`config.mk`:
```
export PLATFORM = ihp-sg13g2
export DESIGN_NAME = ni_output_unit_mc
export DESIGN_NICKNAME = d
export VERILOG_FILES = /design/src/rtl/ni_output_unit_mc.sv
export SDC_FILE = /design/constraint.sdc
export NUM_CORES = 1
export LEC_CHECK = 0
export BUFFER_PORTS_ARGS = -buffer_cell sg13g2_buf_2
export CORE_MARGIN = 20
export CORE_UTILIZATION = 36
export DETAILED_ROUTE_END_ITERATION = 16
export HOLD_SLACK_MARGIN = 0.02
export PLACE_DENSITY = 0.57
export SYNTH_ARGS = -nofsm -noshare
export SYNTH_HDL_FRONTEND = slang
export SYNTH_SLANG_ARGS = --single-unit
```
`constraint.sdc`:
```
create_clock -name clk -period 1.4 [get_ports clk]
set_input_delay 0.21 -clock clk [delete_from_list [all_inputs] [get_ports clk]]
set_output_delay 0.21 -clock clk [all_outputs]
set_load 0.1 [all_outputs]
```
`src/rtl/ni_output_unit_mc.sv`:
```
// NI output unit, multi-channel: per-source FIFOs, round-robin arbitration under
// credit flow control toward the router local port, and a drain-then-FIN sequence.
//
// state    | meaning
// ---------+-------------------------------------------------------------
// IDLE     | normal operation, sources may push
// DRAIN    | fin_comp seen; pushes blocked, queued flits still leave
// SEND_FIN | FIFOs empty; waiting for a credit to emit the FIN flit
module ni_output_unit_mc #(
  parameter int DATA_W     = 16,
  parameter int ADDR_W     = 6,
  parameter int NUM_CH     = 2,
  parameter int FIFO_DEPTH = 4,
  parameter int CREDIT_MAX = 4,
  parameter int FIN_DEST   = 0,
  localparam int CH_W      = (NUM_CH > 1) ? $clog2(NUM_CH) : 1,
  localparam int FLIT_W    = 1 + CH_W + ADDR_W + DATA_W
) (
  input  logic                     clk,
  input  logic                     rst,
  input  logic [5:0]               PE_IDX,
  input  logic [NUM_CH-1:0]        src_valid,
  output logic [NUM_CH-1:0]        src_ready,
  input  logic [NUM_CH*ADDR_W-1:0] src_addr,
  input  logic [NUM_CH*DATA_W-1:0] src_data,
  input  logic                     fin_comp,
  input  logic                     downstream_credit,
  output logic                     out_data_valid,
  output logic [FLIT_W-1:0]        out_data,
  output logic                     router_rdy,
  output logic                     fin_busy,
  output logic                     credit_err
);

  localparam int PTR_W = $clog2(FIFO_DEPTH);
  localparam int CNT_W = PTR_W + 1;
  localparam int CRD_W = $clog2(CREDIT_MAX + 1);
  localparam int ENT_W = ADDR_W + DATA_W;

  typedef enum logic [1:0] {
    IDLE     = 2'd0,
    DRAIN    = 2'd1,
    SEND_FIN = 2'd2
  } state_e;

  state_e state_q, state_d;

  logic [ENT_W-1:0]  mem_q    [NUM_CH][FIFO_DEPTH];
  logic [PTR_W-1:0]  wr_ptr_q [NUM_CH];
  logic [PTR_W-1:0]  rd_ptr_q [NUM_CH];
  logic [CNT_W-1:0]  cnt_q    [NUM_CH];

  logic [NUM_CH-1:0] full, empty, push, pop;
  logic              all_empty;

  logic [CH_W-1:0]   rr_q, rr_d;
  logic [CH_W-1:0]   grant;
  logic              grant_vld;
  logic [ENT_W-1:0]  head_sel;

  logic [CRD_W-1:0]  credit_q, credit_d;
  logic              credit_err_q, credit_err_d;
  logic              out_valid_q, out_valid_d;
  logic [FLIT_W-1:0] out_data_q, out_data_d;

  logic              send_data, send_fin, send_any;
  logic [DATA_W-1:0] fin_payload;

  assign src_ready      = ~full & {NUM_CH{state_q == IDLE}};
  assign all_empty      = &empty;
  assign fin_payload    = DATA_W'(PE_IDX);
  assign router_rdy     = (credit_q != '0);
  assign fin_busy       = (state_q != IDLE);
  assign credit_err     = credit_err_q;
  assign out_data_valid = out_valid_q;
  assign out_data       = out_data_q;

  // SEND_FIN is only reached with every FIFO empty, so data never competes with FIN.
  assign send_data = grant_vld && (credit_q != '0) && (state_q != SEND_FIN);
  assign send_any  = send_data || send_fin;

  always_comb begin
    for (int i = 0; i < NUM_CH; i++) begin
      full[i]  = (cnt_q[i] == CNT_W'(FIFO_DEPTH));
      empty[i] = (cnt_q[i] == '0);
      push[i]  = src_valid[i] && src_ready[i];
      pop[i]   = send_data && (grant == CH_W'(i));
    end
  end

  // Round-robin: channels above the pointer first, then wrap to those at or below it.
  always_comb begin
    grant_vld = 1'b0;
    grant     = rr_q;
    for (int j = 0; j < NUM_CH; j++) begin
      if (!grant_vld && !empty[j] && (j > int'(rr_q))) begin
        grant_vld = 1'b1;
        grant     = CH_W'(j);
      end
    end
    for (int j = 0; j < NUM_CH; j++) begin
      if (!grant_vld && !empty[j] && (j <= int'(rr_q))) begin
        grant_vld = 1'b1;
        grant     = CH_W'(j);
      end
    end
    head_sel = '0;
    for (int j = 0; j < NUM_CH; j++) begin
      if (grant == CH_W'(j)) begin
        head_sel = mem_q[j][rd_ptr_q[j]];
      end
    end
  end

  always_comb begin
    state_d     = state_q;
    send_fin    = 1'b0;
    out_valid_d = 1'b0;
    out_data_d  = out_data_q;
    rr_d        = rr_q;
    case (state_q)
      IDLE: begin
        if (fin_comp) state_d = DRAIN;
      end
      DRAIN: begin
        if (all_empty && !send_data) state_d = SEND_FIN;
      end
      SEND_FIN: begin
        if (credit_q != '0) begin
          send_fin = 1'b1;
          state_d  = IDLE;
        end
      end
      default: state_d = IDLE;
    endcase
    if (send_data) begin
      out_valid_d = 1'b1;
      out_data_d  = {1'b0, grant, head_sel};
      rr_d        = grant;
    end else if (send_fin) begin
      out_valid_d = 1'b1;
      out_data_d  = {1'b1, CH_W'(0), ADDR_W'(FIN_DEST), fin_payload};
    end
  end

  // A return that coincides with a send cancels out; a surplus return at full is an error.
  always_comb begin
    credit_d     = credit_q;
    credit_err_d = credit_err_q;
    if (send_any && !downstream_credit) begin
      credit_d = credit_q - CRD_W'(1);
    end else if (!send_any && downstream_credit) begin
      if (credit_q == CRD_W'(CREDIT_MAX)) begin
        credit_err_d = 1'b1;
      end else begin
        credit_d = credit_q + CRD_W'(1);
      end
    end
  end

  always_ff @(posedge clk or negedge rst) begin
    if (!rst) begin
      state_q      <= IDLE;
      rr_q         <= CH_W'(NUM_CH - 1);
      credit_q     <= CRD_W'(CREDIT_MAX);
      credit_err_q <= 1'b0;
      out_valid_q  <= 1'b0;
      out_data_q   <= '0;
    end else begin
      state_q      <= state_d;
      rr_q         <= rr_d;
      credit_q     <= credit_d;
      credit_err_q <= credit_err_d;
      out_valid_q  <= out_valid_d;
      out_data_q   <= out_data_d;
    end
  end

  always_ff @(posedge clk or negedge rst) begin
    if (!rst) begin
      for (int i = 0; i < NUM_CH; i++) begin
        wr_ptr_q[i] <= '0;
        rd_ptr_q[i] <= '0;
        cnt_q[i]    <= '0;
      end
    end else begin
      for (int i = 0; i < NUM_CH; i++) begin
        if (push[i]) wr_ptr_q[i] <= wr_ptr_q[i] + PTR_W'(1);
        if (pop[i])  rd_ptr_q[i] <= rd_ptr_q[i] + PTR_W'(1);
        if (push[i] && !pop[i]) begin
          cnt_q[i] <= cnt_q[i] + CNT_W'(1);
        end else if (pop[i] && !push[i]) begin
          cnt_q[i] <= cnt_q[i] - CNT_W'(1);
        end
      end
    end
  end

  // Storage needs no reset: the counters alone decide what is valid.
  always_ff @(posedge clk) begin
    for (int i = 0; i < NUM_CH; i++) begin
      if (push[i]) begin
        mem_q[i][wr_ptr_q[i]] <= {src_addr[i*ADDR_W +: ADDR_W], src_data[i*DATA_W +: DATA_W]};
      end
    end
  end

endmodule

```
`ihp-sg13g2_excerpts/config.mk`:
```
# From ihp-sg13g2/config.mk (excerpt)
# The design's config.mk overrides what is set with ?=.
export DONT_USE_CELLS += \
sg13g2_lgcp_1 \
sg13g2_sighold \
sg13g2_slgcp_1 \
sg13g2_dfrbp_2
export IO_PLACER_V ?= Metal2
export IO_PLACER_H ?= Metal3
export MIN_ROUTING_LAYER    ?= Metal2
export MAX_ROUTING_LAYER    ?= Metal5
```
`ihp-sg13g2_excerpts/tech.lef`:
```
# From ihp-sg13g2/lef/sg13g2_tech.lef (excerpt)
LAYER Metal1
  TYPE ROUTING ;
  DIRECTION HORIZONTAL ;
  PITCH 0.42 ;
  WIDTH 0.16 ;
END Metal1
LAYER Metal2
  TYPE ROUTING ;
  DIRECTION VERTICAL ;
  PITCH 0.48 ;
  WIDTH 0.20 ;
END Metal2
LAYER Metal3
  TYPE ROUTING ;
  DIRECTION HORIZONTAL ;
  PITCH 0.42 ;
  WIDTH 0.20 ;
END Metal3
LAYER Metal4
  TYPE ROUTING ;
  DIRECTION VERTICAL ;
  PITCH 0.48 ;
  WIDTH 0.20 ;
END Metal4
LAYER Metal5
  TYPE ROUTING ;
  DIRECTION HORIZONTAL ;
  PITCH 0.42 ;
  WIDTH 0.20 ;
END Metal5
# From ihp-sg13g2/lef/sg13g2_stdcell.lef (excerpt)
SITE CoreSite
  CLASS CORE ;
  SIZE 0.48 BY 3.78 ;
END CoreSite
```
`ihp-sg13g2_excerpts/setRC.tcl`:
```
# From ihp-sg13g2/setRC.tcl (excerpt)
# kohm/um and pF/um, for estimates until the routed wires are extracted.
set_layer_rc -layer Metal2 -resistance 2.53519E-03 -capacitance 1.69121E-04
set_layer_rc -layer Metal3 -resistance 1.54329E-03 -capacitance 1.82832E-04
set_layer_rc -layer Metal4 -resistance 6.31424E-04 -capacitance 1.66454E-04
set_layer_rc -layer Metal5 -resistance 6.84051E-04 -capacitance 8.57431E-05
set_wire_rc -signal -resistance 2.07259E-03 -capacitance 1.73072E-04
set_wire_rc -clock -resistance 2.48603E-03 -capacitance 1.44812E-04
```
`ihp-sg13g2_excerpts/cells.lib`:
```
/* Parts of the Liberty data used for synthesis and timing (excerpt, values as in the source).
   Cells: for some kinds of gate, the type with the most total area after synthesis of run 1. Some
   cells of the worst setup path after layout of run 1 are included. Delay tables are given for some
   arcs of that path, cut to the rows and columns near its slews and loads. Of an arc's conditions,
   only those that set its delay on the path are kept. The other tables are samples, cut to their
   first index points. Everything else is left out. */
/* ihp-sg13g2/lib/sg13g2_stdcell_typ_1p20V_25C.lib */
library (sg13g2_stdcell_typ_1p20V_25C) {
  delay_model : table_lookup;
  capacitive_load_unit (1,pf);
  leakage_power_unit : "1pW";
  time_unit : "1ns";
  voltage_unit : "1V";
  nom_temperature : 25;
  nom_voltage : 1.2;
  operating_conditions (sg13g2_stdcell_typ_1p20V_25C) {
    process : 1;
    temperature : 25;
    voltage : 1.2;
  }
  power_lut_template (POWER_7x7ds1) {
    variable_1 : input_transition_time;
    variable_2 : total_output_net_capacitance;
  }
  lu_table_template (TIMING_DELAY_7x7ds1) {
    variable_1 : input_net_transition;
    variable_2 : total_output_net_capacitance;
  }
  power_lut_template (passive_POWER_7x1ds1) {
    variable_1 : input_transition_time;
  }
  cell (sg13g2_a22oi_1) {
    area : 10.8486;
    cell_leakage_power : 138.865;
    pin (Y) {
      direction : "output";
      function : "!((A1*A2)+(B1*B2))";
      max_capacitance : 0.3;
    }
    pin (A1) {
      direction : "input";
      capacitance : 0.00310361;
    }
    pin (A2) {
      direction : "input";
      capacitance : 0.00309569;
    }
    pin (B1) {
      direction : "input";
      capacitance : 0.00303787;
    }
    pin (B2) {
      direction : "input";
      capacitance : 0.00301539;
    }
  }
  cell (sg13g2_buf_16) {
    area : 45.36;
    cell_leakage_power : 1385.39;
    pin (X) {
      direction : "output";
      function : "A";
      max_capacitance : 4.8;
    }
    pin (A) {
      direction : "input";
      capacitance : 0.0170499;
    }
  }
  cell (sg13g2_buf_4) {
    area : 14.5152;
    pin (X) {
      direction : "output";
      function : "A";
      max_capacitance : 1.2;
      timing () {
        related_pin : "A";
        timing_sense : positive_unate;
        timing_type : combinational;
        cell_fall (TIMING_DELAY_7x7ds1) {
          index_1 ("0.0186, 0.0966, 0.174, 0.3294");
          index_2 ("0.001, 0.0936");
          values ( \
            "0.0624446, 0.126646", \
            "0.0998451, 0.165055", \
            "0.124525, 0.191821", \
            "0.159644, 0.231784" \
          );
        }
      }
    }
    pin (A) {
      direction : "input";
      capacitance : 0.00370215;
    }
  }
  cell (sg13g2_dfrbpq_1) {
    area : 48.9888;
    cell_leakage_power : 510.516;
    pin (Q) {
      direction : "output";
      function : "IQ";
      max_capacitance : 0.3;
    }
    pin (CLK) {
      direction : "input";
      capacitance : 0.00276968;
      internal_power () {
        rise_power (passive_POWER_7x1ds1) {
          index_1 ("0.0186, 0.0966");
          values ( \
            "0.0110468, 0.0106605" \
          );
        }
      }
    }
    pin (D) {
      direction : "input";
      capacitance : 0.00141962;
    }
    pin (RESET_B) {
      direction : "input";
      capacitance : 0.00508666;
    }
    ff (IQ,IQN) {
      clear : "RESET_B'";
      clocked_on : "CLK";
      next_state : "D";
    }
  }
  cell (sg13g2_mux2_1) {
    area : 18.144;
    cell_leakage_power : 246.339;
    pin (X) {
      direction : "output";
      function : "(!S*A0)+(S*A1)";
      max_capacitance : 0.3;
      timing () {
        related_pin : "S";
        timing_sense : negative_unate;
        timing_type : combinational;
        when : "(A0 * !A1)";
        cell_rise (TIMING_DELAY_7x7ds1) {
          index_1 ("0.0186, 0.0966");
          index_2 ("0.001, 0.0234");
          values ( \
            "0.115562, 0.184804", \
            "0.148863, 0.218209" \
          );
        }
      }
      internal_power () {
        related_pin : "S";
        rise_power (POWER_7x7ds1) {
          index_1 ("0.0186, 0.0966");
          index_2 ("0.001, 0.0234, 0.039");
          values ( \
            "0.00907677, 0.00945737, 0.00948487", \
            "0.00898543, 0.00934673, 0.00940513" \
          );
        }
      }
    }
    pin (A0) {
      direction : "input";
      capacitance : 0.00278055;
    }
    pin (A1) {
      direction : "input";
      capacitance : 0.00288461;
    }
    pin (S) {
      direction : "input";
      capacitance : 0.00505031;
    }
  }
  cell (sg13g2_nand2_1) {
    area : 7.2576;
    cell_leakage_power : 81.2456;
    pin (Y) {
      direction : "output";
      function : "!(A*B)";
      max_capacitance : 0.3;
    }
    pin (A) {
      direction : "input";
      capacitance : 0.00288593;
    }
    pin (B) {
      direction : "input";
      capacitance : 0.00297812;
    }
  }
  cell (sg13g2_nand3_1) {
    area : 9.072;
    pin (Y) {
      direction : "output";
      function : "!(A*B*C)";
      max_capacitance : 0.3;
      timing () {
        related_pin : "C";
        timing_sense : negative_unate;
        timing_type : combinational;
        cell_fall (TIMING_DELAY_7x7ds1) {
          index_1 ("0.0966, 0.174, 0.3294");
          index_2 ("0.001, 0.0234");
          values ( \
            "0.0828929, 0.223763", \
            "0.099889, 0.250183", \
            "0.123249, 0.295429" \
          );
        }
      }
    }
    pin (A) {
      direction : "input";
      capacitance : 0.00287977;
    }
    pin (B) {
      direction : "input";
      capacitance : 0.00300949;
    }
    pin (C) {
      direction : "input";
      capacitance : 0.00297917;
    }
  }
  cell (sg13g2_or2_1) {
    area : 9.072;
    pin (X) {
      direction : "output";
      function : "(A+B)";
      max_capacitance : 0.3;
      timing () {
        related_pin : "A";
        timing_sense : positive_unate;
        timing_type : combinational;
        cell_fall (TIMING_DELAY_7x7ds1) {
          index_1 ("0.0186, 0.0966, 0.174");
          index_2 ("0.001, 0.0234");
          values ( \
            "0.0927283, 0.157376", \
            "0.122088, 0.187558", \
            "0.142595, 0.209748" \
          );
        }
      }
    }
    pin (A) {
      direction : "input";
      capacitance : 0.00246875;
    }
    pin (B) {
      direction : "input";
      capacitance : 0.00229712;
    }
  }
}
```
Yosys cells after proc, flatten, opt, wreduce, memory -nomap -nowiden
Memory sizes are Yosys's and may differ from the RTL's.
Cells that the tools add are included.
{ "totals": {"ff_bits": 46, "mem_bits_rw": 176, "in_bits": 56, "out_inout_bits": 30, "word_cells": 131, "memories": 1} }
{ "op_classes": {"n_addsub": 10, "magnitude_cmp": 8, "eq_ne": 10, "mux": 38, "bitwise_logic": 8, "n_reduce_logical": 44} }
{ "memory_table": {"columns": ["memory", "words", "word_bits", "read_ports", "rd_ports_with_merged_regs", "write_ports", "line_no", "text"], "rows": [
  ["mem_q", 2, 88, 2, 0, 2, "48", "logic [ENT_W-1:0] mem_q [NUM_CH][FIFO_DEPTH];"]
]} }
{ "ops": {"columns": ["cell", "n"], "rows": [
  ["$mux 88", 2],
  ["$mux 22", 7],
  ["$bmux 22 s2", 2],
  ["$demux 22 s2", 2],
  ["$mux 24", 2],
  ["$mux 3", 7],
  ["$logic_and 1x1->1", 19],
  ["$ge 3x3->1 const B", 4],
  ["$mux 1", 12],
  ["$not 2->3", 4],
  ["$logic_not 1->1", 11],
  ["$ne 2x2->1 const B", 5],
  ["$reduce_bool 2->1", 5],
  ["$add 3x1->3 const B", 3],
  ["$eq 3x3->1 const B", 3],
  ["$sub 3x1->3 const B", 3],
  ["$add 2x1->2 const B", 4],
  ["$logic_not 3->1", 2],
  ["$lt 3x1->1 const B", 2],
  ["$mux 2", 3],
  ["$pmux 2 s3", 1],
  ["$reduce_and 3->1", 2],
  ["$reduce_and 2->1", 2],
  ["$reduce_bool 3->1", 1],
  ["9 further kinds", 10]
]} }

Depth between registers and ports, before layout
Gate-level depths: netlist of run 1.
{ "logic_depth": {"depth_word": 18, "mapped_depth": 11, "ltp_nobuf": 7} }

Least setup slack after synthesis of run 1
No wires, ideal clock.
{ "synth_timing": {"path_type": "register to register", "startpoint": "register state_q[0]", "endpoint": "memory mem_q[0][137] (netlist name)", "setup_time_ns": 0.118, "arrival_ns": 1.532, "t_required_ns": 1.282, "path_slack_ns": -0.249, "stages_incl_launch_ff": 10, "path_buffers": 4, "synth_period_minus_slack_ns": 1.649, "path_cell_list": "dfrbpq_1 > or2_1 > buf_4 > a21oi_2 > and2_1 > buf_8 > nand3b_1 > buf_4 > buf_16 > mux2_1"} }
{ "synth_rtl": {"columns": ["item", "line_no", "text"], "rows": [
  ["start, declared", "46", "state_e state_q, state_d;"],
  ["start signal, assigned", "170", "state_q <= state_d;"],
  ["end, declared", "48", null]
]} }

The excerpt's cells in the synthesized netlist of run 1
{ "synth_cells_by_type": {"columns": ["lib_cell", "n", "area_um2"], "rows": [
  ["dfrbpq_1", 222, 10875.5],
  ["mux2_1", 178, 3229.6],
  ["buf_16", 8, 362.9],
  ["a22oi_1", 30, 325.5],
  ["nand2_1", 32, 232.2],
  ["buf_4", 10, 145.2],
  ["nand3_1", 7, 63.5],
  ["or2_1", 2, 18.1],
  ["other types (25)", 180, 3187.9],
  ["all cells", 669, 18440.4]
]} }

Worst setup path after layout of run 1, arc by arc
With extracted wires. A load is pins plus wire; the timer also models wire resistance, so a delay can differ from the table's value at that load.
{ "layout_launch": {"path_type": "register to register", "launch_clk_at_ns": 0.2963} }
{ "layout_path_arcs": {"columns": ["lib_cell", "arc", "edge_in_out", "input_wire_delay_ns", "in_slew_ns", "fanout", "load_cap_pF", "arc_delay_ns", "t_out_ns"], "rows": [
  ["dfrbpq_2", "CLK to Q", "rise to fall", 0.0000, 0.0267, 5, 0.0180, 0.1939, 0.4902],
  ["or2_1", "A to X", "fall to fall", 0.0001, 0.0404, 3, 0.0202, 0.1563, 0.6466],
  ["a21oi_2", "B1 to Y", "fall to rise", 0.0004, 0.0791, 3, 0.0147, 0.1034, 0.7503],
  ["and2_1", "A to X", "rise to rise", 0.0002, 0.0907, 5, 0.0240, 0.1674, 0.9179],
  ["nand3_1", "C to Y", "rise to fall", 0.0002, 0.1058, 3, 0.0124, 0.1574, 1.0756],
  ["buf_4", "A to X", "fall to fall", 0.0002, 0.1278, 7, 0.0569, 0.1487, 1.2245],
  ["buf_4", "A to X", "fall to fall", 0.0014, 0.0595, 5, 0.0415, 0.1098, 1.3357],
  ["mux2_1", "S to X", "fall to rise", 0.0008, 0.0459, 1, 0.0036, 0.1352, 1.4718]
]} }
{ "layout_path_end": {"arrival_ns": 1.4718, "t_required_ns": 1.5853, "path_slack_ns": 0.1135} }

==> qor.csv, run 1 <==
metric,value,unit
utilization,0.434,
synth_area_leaders,"dfrbpq_1 (59%), mux2_1 (18%), mux4_1 (9.1%)",
syn_to_final_growth,18.7,%
path_clk_slew,0.03,ns
clock.fmax,0.777,GHz
cp-end-kind,flop,
arrival,1.47,ns
seqPwrFrac,0.520,
hold_start,PE_IDX[0],
grt_usage,0.0588,
multi_input_area,6450,um^2
regToRegSetupSlack,0.11,ns
rr_startpoint,state_q[1],
cts-htree-levels,2,
root_buffer,buf_8,
antenna_left,0,
taps,0,
clkLatencyLatePin,0.30,ns
dp_cells,962,
timing.final.crit_share,0.919,
slew_viol_final,0,
drive_gt1_frac,0.175,
yosysTopAreaCell,dfrbpq_1,
clkSinkCount,222,
p_per_area,1190,nW/um^2
seqCellArea,10900,um^2
status,finished clean,
synth_ff_type,dfrbpq_1,
ys_ff_latch,222,
synthDistinctLibCells,33,
critPathSlowestCell,dfrbpq_2,
p_clk_frac,0.189,
grt_start_max_net_pins,9,
yosysSeqAreaShare,0.590,
diodes,0,
synth.most_common_cell,dfrbpq_1,
coreArea,50400,um^2
r2r_cells,7,
instances_no_fill,997,
start_kind,flop,
tightest_slew,0.261,ns
cts.path.max_buffers,3,
wl_metal2,16200,um
cpPeakStageDelay,0.19,ns
p_switching,6.47,mW
drt-total-wl,31700,um
path_buf_inv,2,
worst_ep_required_time,1.59,ns
grt_pass1_vias,6530,
hp-class,input pin to flop,
peakVddDrop,9.47,mV
pin_count,86,
internal-power,19.5,mW
cap_violations,0,
synth_common_cells,"dfrbpq_1 (222), mux2_1 (178), mux4_1 (44)",
num_rows,59,
path_class,flop to flop,
worstPathMaxFanout,7,
whs_path_depth,3,
combPwrFrac,0.290,
finalHoldViolations,0,
initialDrtViolationCount,185,
hpwl,24500,um
place_congestion,0.474,
fin_skew,0.0126,ns
wl_metal3,15400,um
swShare,0.249,
crit_family,simple AND/OR/NAND/NOR gates,
dr_total_vias,5747,
finalSetupViolCount,0,
drv_fanout,0,
die-area,70900,um^2
finalNetCount,1054,
antenna_found_initial,0,
first_pass_iters,4,
synthCells,669,
cts_hold_buffers,0,
syn_area_per_cell,27.6,um^2
cpMostUsedCell,buf_4,
cts_tree,done,
die_height,266,um
overflow,0,
viasPerCell,5.76,
highest_layer,Metal4,
wl_metal4,51,um
wl_per_cell,31.8,um
drc,0,
die_x,266,um
synth_top_area_share,0.590,
total_power,26.0,mW
cts_buffers,33,
p_leak,1930,nW
fill_cells,2922,
synth_area,18400,um^2
initial_core_util,0.366,
max-slew-margin-rel,0.896,
r2r-end,mem_q[0][115],
cp_cell_sequence,or2_1 > a21oi_2 > and2_1 > nand3_1 > buf_4 > buf_4 > mux2_1,
yosysWarnings,1,
period_minus_slack,1.29,ns
min_to,out_data[0],
rsz0062_at_grt,no,
port_buffers,85,
grt_pass1_wl,47300,um
-- metal layers --
layer   up-vias  GRT usage
Metal3       12      0.105
Metal1     3147          -
Metal4        0          0
Metal2     2588      0.133
Metal5        -          0
-- how the worst max path moves through the flow --
stage                from       endpoint  slack (ns)  cells past startpoint
5_1_grt        state_q[0]  mem_q[0][124]       0.005                      7
3_3_place_gp   state_q[1]  mem_q[0][115]        0.11                      7
3_5_place_dp   state_q[1]  mem_q[0][113]        0.07                      7
6_report       state_q[1]  mem_q[0][115]        0.11                      7
4_1_cts        state_q[1]   src_ready[0]        0.02                      4
2_1_floorplan  state_q[1]  mem_q[0][137]       -0.20                      9
-- cells in the final DEF, fill, tap and decap left out, types with 18 or more instances in the layout --
master,Yosys,layout
dfrbpq_1,222,220
buf_1,10,44
inv_1,19,18
nand2_1,32,32
mux2_1,178,178
mux4_1,44,44
buf_16,8,28
tiehi,1,176
buf_2,12,98
a22oi_1,30,30
buf_8,13,19
-- flip-flops by register name, indices dropped and copies added, names as in the netlist --
register	flops
wr_ptr_q	4
rd_ptr_q	4
mem_q	176
out_data	24
rr_q	1
out_data_valid	1
cnt_q	6
credit_q	3
credit_err	1
state_q	2
-- worst reg2reg max path, stage delays in order (launching register included) --
cell and delay [ns]:
dfrbpq_2 0.19, or2_1 0.16, a21oi_2 0.10, and2_1 0.17, nand3_1 0.16, buf_4 0.15, buf_4 0.11, mux2_1 0.14
-- power by group through the flow --
| stage | registers [mW] | clock network [mW] | logic [mW] |
|---|---|---|---|
| after floorplan | 14.1 | 0 | 5.17 |
| after global placement | 13.6 | 0 | 7.54 |
| after detailed placement | 13.6 | 0 | 7.57 |
| after CTS | 13.6 | 5.01 | 7.62 |
| after global routing | 13.7 | 5.23 | 8.17 |
| final | 13.5 | 4.92 | 7.54 |
-- area by class of cell --
cell class	instances	share of cell area
Tie cell	176	0.0584
Clock buffer	33	0.0634
Inverter	20	0.00531
Clock inverter	1	0.000332
Sequential cell	222	0.497
Timing Repair Buffer	172	0.0809
Multi-Input combinational cell	373	0.295
-- repair_timing --
item,CTS,global route
resized for setup,0,7
setup buffers,0,1
setup endpoints to repair,0,19
-- stage by stage --
stage,hold WS (ns),area [um^2],setup WS [ns],setup TNS [ns]
floorplan,0.250,19700,-0.196,-31.75
global placement,0.262,20400,0.106,0
detailed placement,0.267,20400,0.0688,0
CTS,0.0935,21800,0.0215,0
global route,0.0862,21900,0.00531,0
finish,0.115,21900,0.114,0
-- logic make-up after synthesis --
kind of cell,share of synthesized area
XOR/XNOR,0.0126
multiplexers,0.266
AND/OR/NAND/NOR,0.0351
buffers and inverters,0.0602
flip-flops,0.590
other,0.000394
AO/OA/AOI/OAI,0.0359
Note: power is estimated with default switching activity, not from simulation.
==> run 2: changes to the inputs <==
==> constraint.sdc (replaced) <==
create_clock -name clk -period 1.6 [get_ports clk]
set_input_delay 0.24 -clock clk [delete_from_list [all_inputs] [get_ports clk]]
set_output_delay 0.24 -clock clk [all_outputs]
set_load 0.1 [all_outputs]
==> qor.csv, run 2 (synthesis results as in run 1) <==
metric,value,unit,change
status,finished clean,,
wl_metal4,122,um,+140%
finalHoldViolations,0,,unchanged
finalSetupViolCount,0,,unchanged
critPathSlowestCell,buf_1,,
peakVddDrop,9.87,mV,+4.1%
tns,0,ns,unchanged
syn_to_final_growth,16.9,%,
initial_core_util,0.366,,unchanged
fin_skew,0.00702,ns,-0.00558 ns
p_leak,1940,nW,+0.76%
drc,0,,unchanged
path_buf_inv,1,,-1
period_minus_slack,1.44,ns,+0.155 ns
cap_violations,0,,unchanged
wl_per_cell,31.8,um,+0.17%
p_per_area,1040,nW/um^2,-12%
hpwl,24100,um,-1.5%
hp-class,input pin to flop,,
clkSinkCount,222,,unchanged
crit_family,simple AND/OR/NAND/NOR gates,,
coreArea,50400,um^2,unchanged
die_x,266,um,unchanged
final_common_cell,dfrbpq_1,,
largest_reg_flops,176,,unchanged
viasPerCell,5.77,,about the same
drv_fanout,0,,unchanged
die_height,266,um,unchanged
grt_start_max_net_pins,9,,unchanged
arrival,1.62,ns,+0.15 ns
dr_total_vias,5673,,-1.3%
total_power,22.5,mW,-13%
worst_ep_required_time,1.78,ns,+0.19 ns
diodes,0,,unchanged
clkLatencyLatePin,0.30,ns,about the same
highest_layer,Metal4,,
wl_metal2,16400,um,+1.1%
max-slew-margin-rel,0.878,,-0.0177
port_buffers,85,,unchanged
start_kind,flop,,
worstPathMaxFanout,6,,-1
first_pass_iters,4,,unchanged
cts.path.max_buffers,3,,unchanged
mostFrequentLayoutCells,"dfrbpq_1 (220), mux2_1 (178), tiehi (176), buf_2 (107), buf_1 (45)",,
num_rows,59,,unchanged
drive_gt1_frac,0.161,,-0.0140
slew_viol_final,0,,unchanged
antenna_found_initial,0,,unchanged
die-area,70900,um^2,unchanged
wl_metal3,14800,um,-3.9%
cts_tree,done,,
overflow,0,,unchanged
place_congestion,0.476,,+0.49%
timing.final.crit_share,0.901,,-0.0178
initialDrtViolationCount,138,,-25%
grt_pass1_wl,47000,um,-0.81%
taps,0,,unchanged
pin_count,86,,unchanged
cpPeakStageDelay,0.23,ns,+0.04 ns
grt_pass1_vias,6510,,-0.31%
root_buffer,buf_8,,
path_clk_slew,0.03,ns,about the same
cts_buffers,33,,unchanged
regToRegSetupSlack,0.16,ns,+0.04 ns
utilization,0.427,,-0.00673
cts-htree-levels,2,,unchanged
finalNetCount,1041,,-1.2%
grt_usage,0.0582,,-0.000598
cp_cell_sequence,or2_1 > a21oi_2 > and2_1 > nand3_1 > buf_1 > mux2_1,,
drt-total-wl,31300,um,-1.1%
cp-end-kind,flop,,
path_class,flop to flop,,
antenna_left,0,,unchanged
clock.fmax,0.694,GHz,-11%
tightest_slew,0.305,ns,+0.0445 ns
rsz0062_at_grt,no,,
==> run 2: power by group <==
| group | total (mW) | internal (mW) | switching [mW] |
|---|---|---|---|
| logic | 6.30 | 3.19 | 3.11 |
| clock network | 4.32 | 2.76 | 1.56 |
| registers | 11.9 | 10.9 | 0.955 |
==> run 2: cell type report <==
class,count,area (um^2)
Tie cell,176,1280
Timing Repair Buffer,159,1440
Fill cell,2933,28900
Clock buffer,33,1390
Inverter,20,114
Sequential cell,222,10900
Clock inverter,1,7.26
Multi-Input combinational cell,373,6450
==> run 2: stage by stage <==
step / hold slack, ns / area [um^2] / cells / worst slack, ns
CTS: 0.126 / 21500 / 982 / 0.132
detailed placement: 0.269 / 20100 / 948 / 0.143
global placement: 0.260 / 20100 / 948 / 0.128
finish: 0.138 / 21500 / 984 / 0.158
global route: 0.116 / 21500 / 984 / 0.0296
floorplan: 0.250 / 19700 / 844 / 0.00383
==> run 2: final timing paths <==
| check | startpoint | end | cells after the start |
|---|---|---|---|
| setup reg to reg | state_q[0] | mem_q[0][38] | 6 |
| min in group asynchronous | rst | out_data[2] | 1 |
| hold / removal | fin_comp | state_q[0] | 3 |
| max in group asynchronous | rst | wr_ptr_q[0] | 3 |
| hold reg to reg | state_q[1] | state_q[0] | 1 |
| setup / recovery | state_q[0] | mem_q[0][38] | 6 |
==> run 2: metal layers <==
metal,vias to the layer above,global-route usage
Metal4,0,0
Metal3,20,0.101
Metal5,-,0
Metal1,3129,-
Metal2,2524,0.136
==> run 2: timing repair <==
action                                  4_1_cts  5_1_grt
setup buffers                                 0        2
hold endpoints to repair                      0        0
gates resized for setup                       0        0
hold buffers                                  0        0
endpoints found under the setup margin        0        2
==> run 2: tightest hold or removal path: cells and delay by family <==
kind,cells,cell delay (ns)
AOI/OAI and AO/OA,1,0.08
buffers and inverters,1,0.06
and+or+nand+nor,1,0.03
==> run 3: changes to the inputs <==
--- a/config.mk
+++ b/config.mk
@@ -5,12 +5,13 @@
 export SDC_FILE = /design/constraint.sdc
 export NUM_CORES = 1
 export LEC_CHECK = 0
+export ABC_AREA = 1
 export BUFFER_PORTS_ARGS = -buffer_cell sg13g2_buf_2
 export CORE_MARGIN = 20
 export CORE_UTILIZATION = 36
 export DETAILED_ROUTE_END_ITERATION = 16
 export HOLD_SLACK_MARGIN = 0.02
-export PLACE_DENSITY = 0.57
+export PLACE_DENSITY = 0.59
 export SYNTH_ARGS = -nofsm -noshare
 export SYNTH_HDL_FRONTEND = slang
 export SYNTH_SLANG_ARGS = --single-unit
==> qor.csv, run 3 <==
metric,value,unit,change
drive_gt1_frac,0.115,,-0.0458
worst_ep_required_time,1.78,ns,about the same
yosysSeqAreaShare,0.572,,-0.0175
finalNetCount,1565,,+50%
syn_area_per_cell,16.3,um^2,-41%
internal-power,16.0,mW,-5.1%
cts_tree,done,,
grt_start_max_net_pins,9,,unchanged
drc,0,,unchanged
viasPerCell,5.44,,-5.6%
clkLatencyLatePin,0.31,ns,about the same
grt_pass1_vias,8487,,+30%
combPwrFrac,0.286,,+0.006
place_congestion,0.503,,+5.7%
finalSetupViolCount,0,,unchanged
largest_reg_flops,176,,unchanged
utilization,0.432,,+0.00506
r2r-end,out_data[5],,
mostFrequentLayoutCells,"o21ai_1 (264), nand2_1 (249), dfrbpq_1 (220), tiehi (176), buf_2 (102)",,
cp-end-kind,flop,,
diodes,0,,unchanged
drv_fanout,0,,unchanged
drt-total-wl,36400,um,+16%
synth_top_area_share,0.572,,-0.0175
timing.final.crit_share,0.861,,-0.0405
max-slew-margin-rel,0.892,,+0.0136
clkSinkCount,222,,unchanged
first_pass_iters,4,,unchanged
regToRegSetupSlack,0.22,ns,+0.06 ns
slew_viol_final,0,,unchanged
dr_total_vias,8209,,+45%
die_x,270,um,+1.3%
p_per_area,1020,nW/um^2,-2.8%
r2r_cells,9,,+3
critPathSlowestCell,dfrbpq_1,,
synthDistinctLibCells,26,,-21%
grt_usage,0.0656,,+0.00742
finalHoldViolations,0,,unchanged
cap_violations,0,,unchanged
path_class,flop to flop,,
period_minus_slack,1.38,ns,-0.0647 ns
wl_per_cell,24.2,um,-24%
peakVddDrop,15.4,mV,+56%
seqPwrFrac,0.524,,-0.004
hold_ws,0.134,ns,-0.00460 ns
p_leak,1950,nW,+0.42%
antenna_left,0,,unchanged
root_buffer,buf_8,,
arrival,1.56,ns,-0.06 ns
whs_path_depth,3,,unchanged
path_clk_slew,0.03,ns,about the same
cts_hold_buffers,0,,unchanged
clock.fmax,0.726,GHz,+4.7%
die-area,72800,um^2,+2.6%
tns,0,ns,unchanged
worstSetupEndpoint,out_data[5],,
postCtsSetupRepairBufs,0,,unchanged
num_rows,60,,+1.7%
p_clk_frac,0.190,,-0.002
synth_area,19000,um^2,+3.1%
rr_startpoint,cnt_q[0],,
synth.most_common_cell,o21ai_1,,
swShare,0.298,,+0.0486
pin_count,86,,unchanged
p_switching,6.82,mW,+21%
hpwl,28500,um,+18%
cpMostUsedCell,nor2_2,,
crit_path_start,cnt_q[0],,
antenna_found_initial,0,,unchanged
synthCells,1167,,+74%
cts-htree-levels,2,,unchanged
overflow,0,,unchanged
status,finished clean,,
cp_cell_sequence,nor2_2 > nand2_2 > nor2_2 > nor2_2 > nand2_1 > inv_2 > buf_1 > a22oi_1 > a21oi_1,,
cts_resized,0,,unchanged
hp-class,input pin to flop,,
syn_to_final_growth,18.4,%,
ys_ff_latch,222,,unchanged
initialDrtViolationCount,283,,+110%
yosysTopAreaCell,dfrbpq_1,,
synth_area_leaders,"dfrbpq_1 (57%), o21ai_1 (13%), nand2_1 (9.6%)",,
final_common_cell,o21ai_1,,
port_buffers,85,,unchanged
taps,0,,unchanged
synth_common_cells,"o21ai_1 (264), nand2_1 (252), dfrbpq_1 (222)",,
start_kind,flop,,
cpPeakStageDelay,0.23,ns,about the same
rsz0062_at_grt,no,,
die_height,270,um,+1.3%
cts_buffers,33,,unchanged
coreArea,52000,um^2,+3.2%
tightest_slew,0.271,ns,-0.0341 ns
worstPathMaxFanout,7,,+1
grt_pass1_wl,56400,um,+20%
fin_skew,0.00593,ns,-0.00109 ns
yosysWarnings,1,,unchanged
fill_cells,3211,,+9.5%
cts.path.max_buffers,3,,unchanged
synth_ff_type,dfrbpq_1,,
initial_core_util,0.365,,-0.000519
run 3: worst max-delay path, delay by kind of cell, from the launching register on:
family	cells	cell delay, ns
AO/OA/AOI/OAI	2	0.18
buffers and inverters	2	0.34
flip-flops	1	0.23
AND/OR/NAND/NOR	5	0.50
run 3: through the flow:
step / worst slack (ns) / instance area, um^2 / instances / power (mW)
2_1_floorplan: -0.0862 / 20600 / 1342 / 16.8
3_5_place_dp: 0.257 / 21100 / 1474 / 18.6
3_3_place_gp: 0.290 / 21100 / 1474 / 18.5
5_1_grt: 0.0724 / 22500 / 1508 / 24.1
6_report: 0.223 / 22500 / 1508 / 22.8
4_1_cts: 0.236 / 22500 / 1508 / 23.0
run 3: cells by family after synthesis:
logic type,count (synthesis),share of synthesized area
AND/OR/NAND/NOR,383,0.160
buffers and inverters,185,0.0823
XOR/XNOR,13,0.00993
flip-flops,222,0.572
AO/OA/AOI/OAI,363,0.175
other,1,0.000382
run 3: final cells by class:
type | count | area (um^2) | share of cell area
Clock buffer | 33 | 1390 | 0.0617
Tie cell | 176 | 1280 | 0.0568
Sequential cell | 222 | 10900 | 0.483
Inverter | 109 | 622 | 0.0277
Multi-Input combinational cell | 759 | 6580 | 0.292
Clock inverter | 1 | 7.26 | 0.000323
Timing Repair Buffer | 208 | 1750 | 0.0780
run 3: worst min path at each step:
| stage | from | end | slack (ns) |
|---|---|---|---|
| after floorplan | wr_ptr_q[2] | wr_ptr_q[2] | 0.26 |
| after global placement | credit_err | credit_err | 0.27 |
| after detailed placement | credit_err | credit_err | 0.28 |
| after CTS | fin_comp | state_q[0] | 0.11 |
| after global routing | fin_comp | state_q[0] | 0.11 |
| final | fin_comp | state_q[0] | 0.13 |
run 3: layer usage:
| metal | global-route usage | wire length [um] |
|---|---|---|
| Metal2 | 0.161 | 19600 |
| Metal3 | 0.107 | 16400 |
| Metal4 | 0 | 440 |
| Metal5 | 0 | 0 |
run 3: power by group through the flow:
stage	registers (mW)	logic [mW]	clock network (mW)
2_1_floorplan	12.6	4.21	0
3_3_place_gp	12.0	6.47	0
3_5_place_dp	12.1	6.56	0
5_1_grt	12.2	7.34	4.59
6_report	12.0	6.54	4.34
4_1_cts	12.0	6.59	4.40
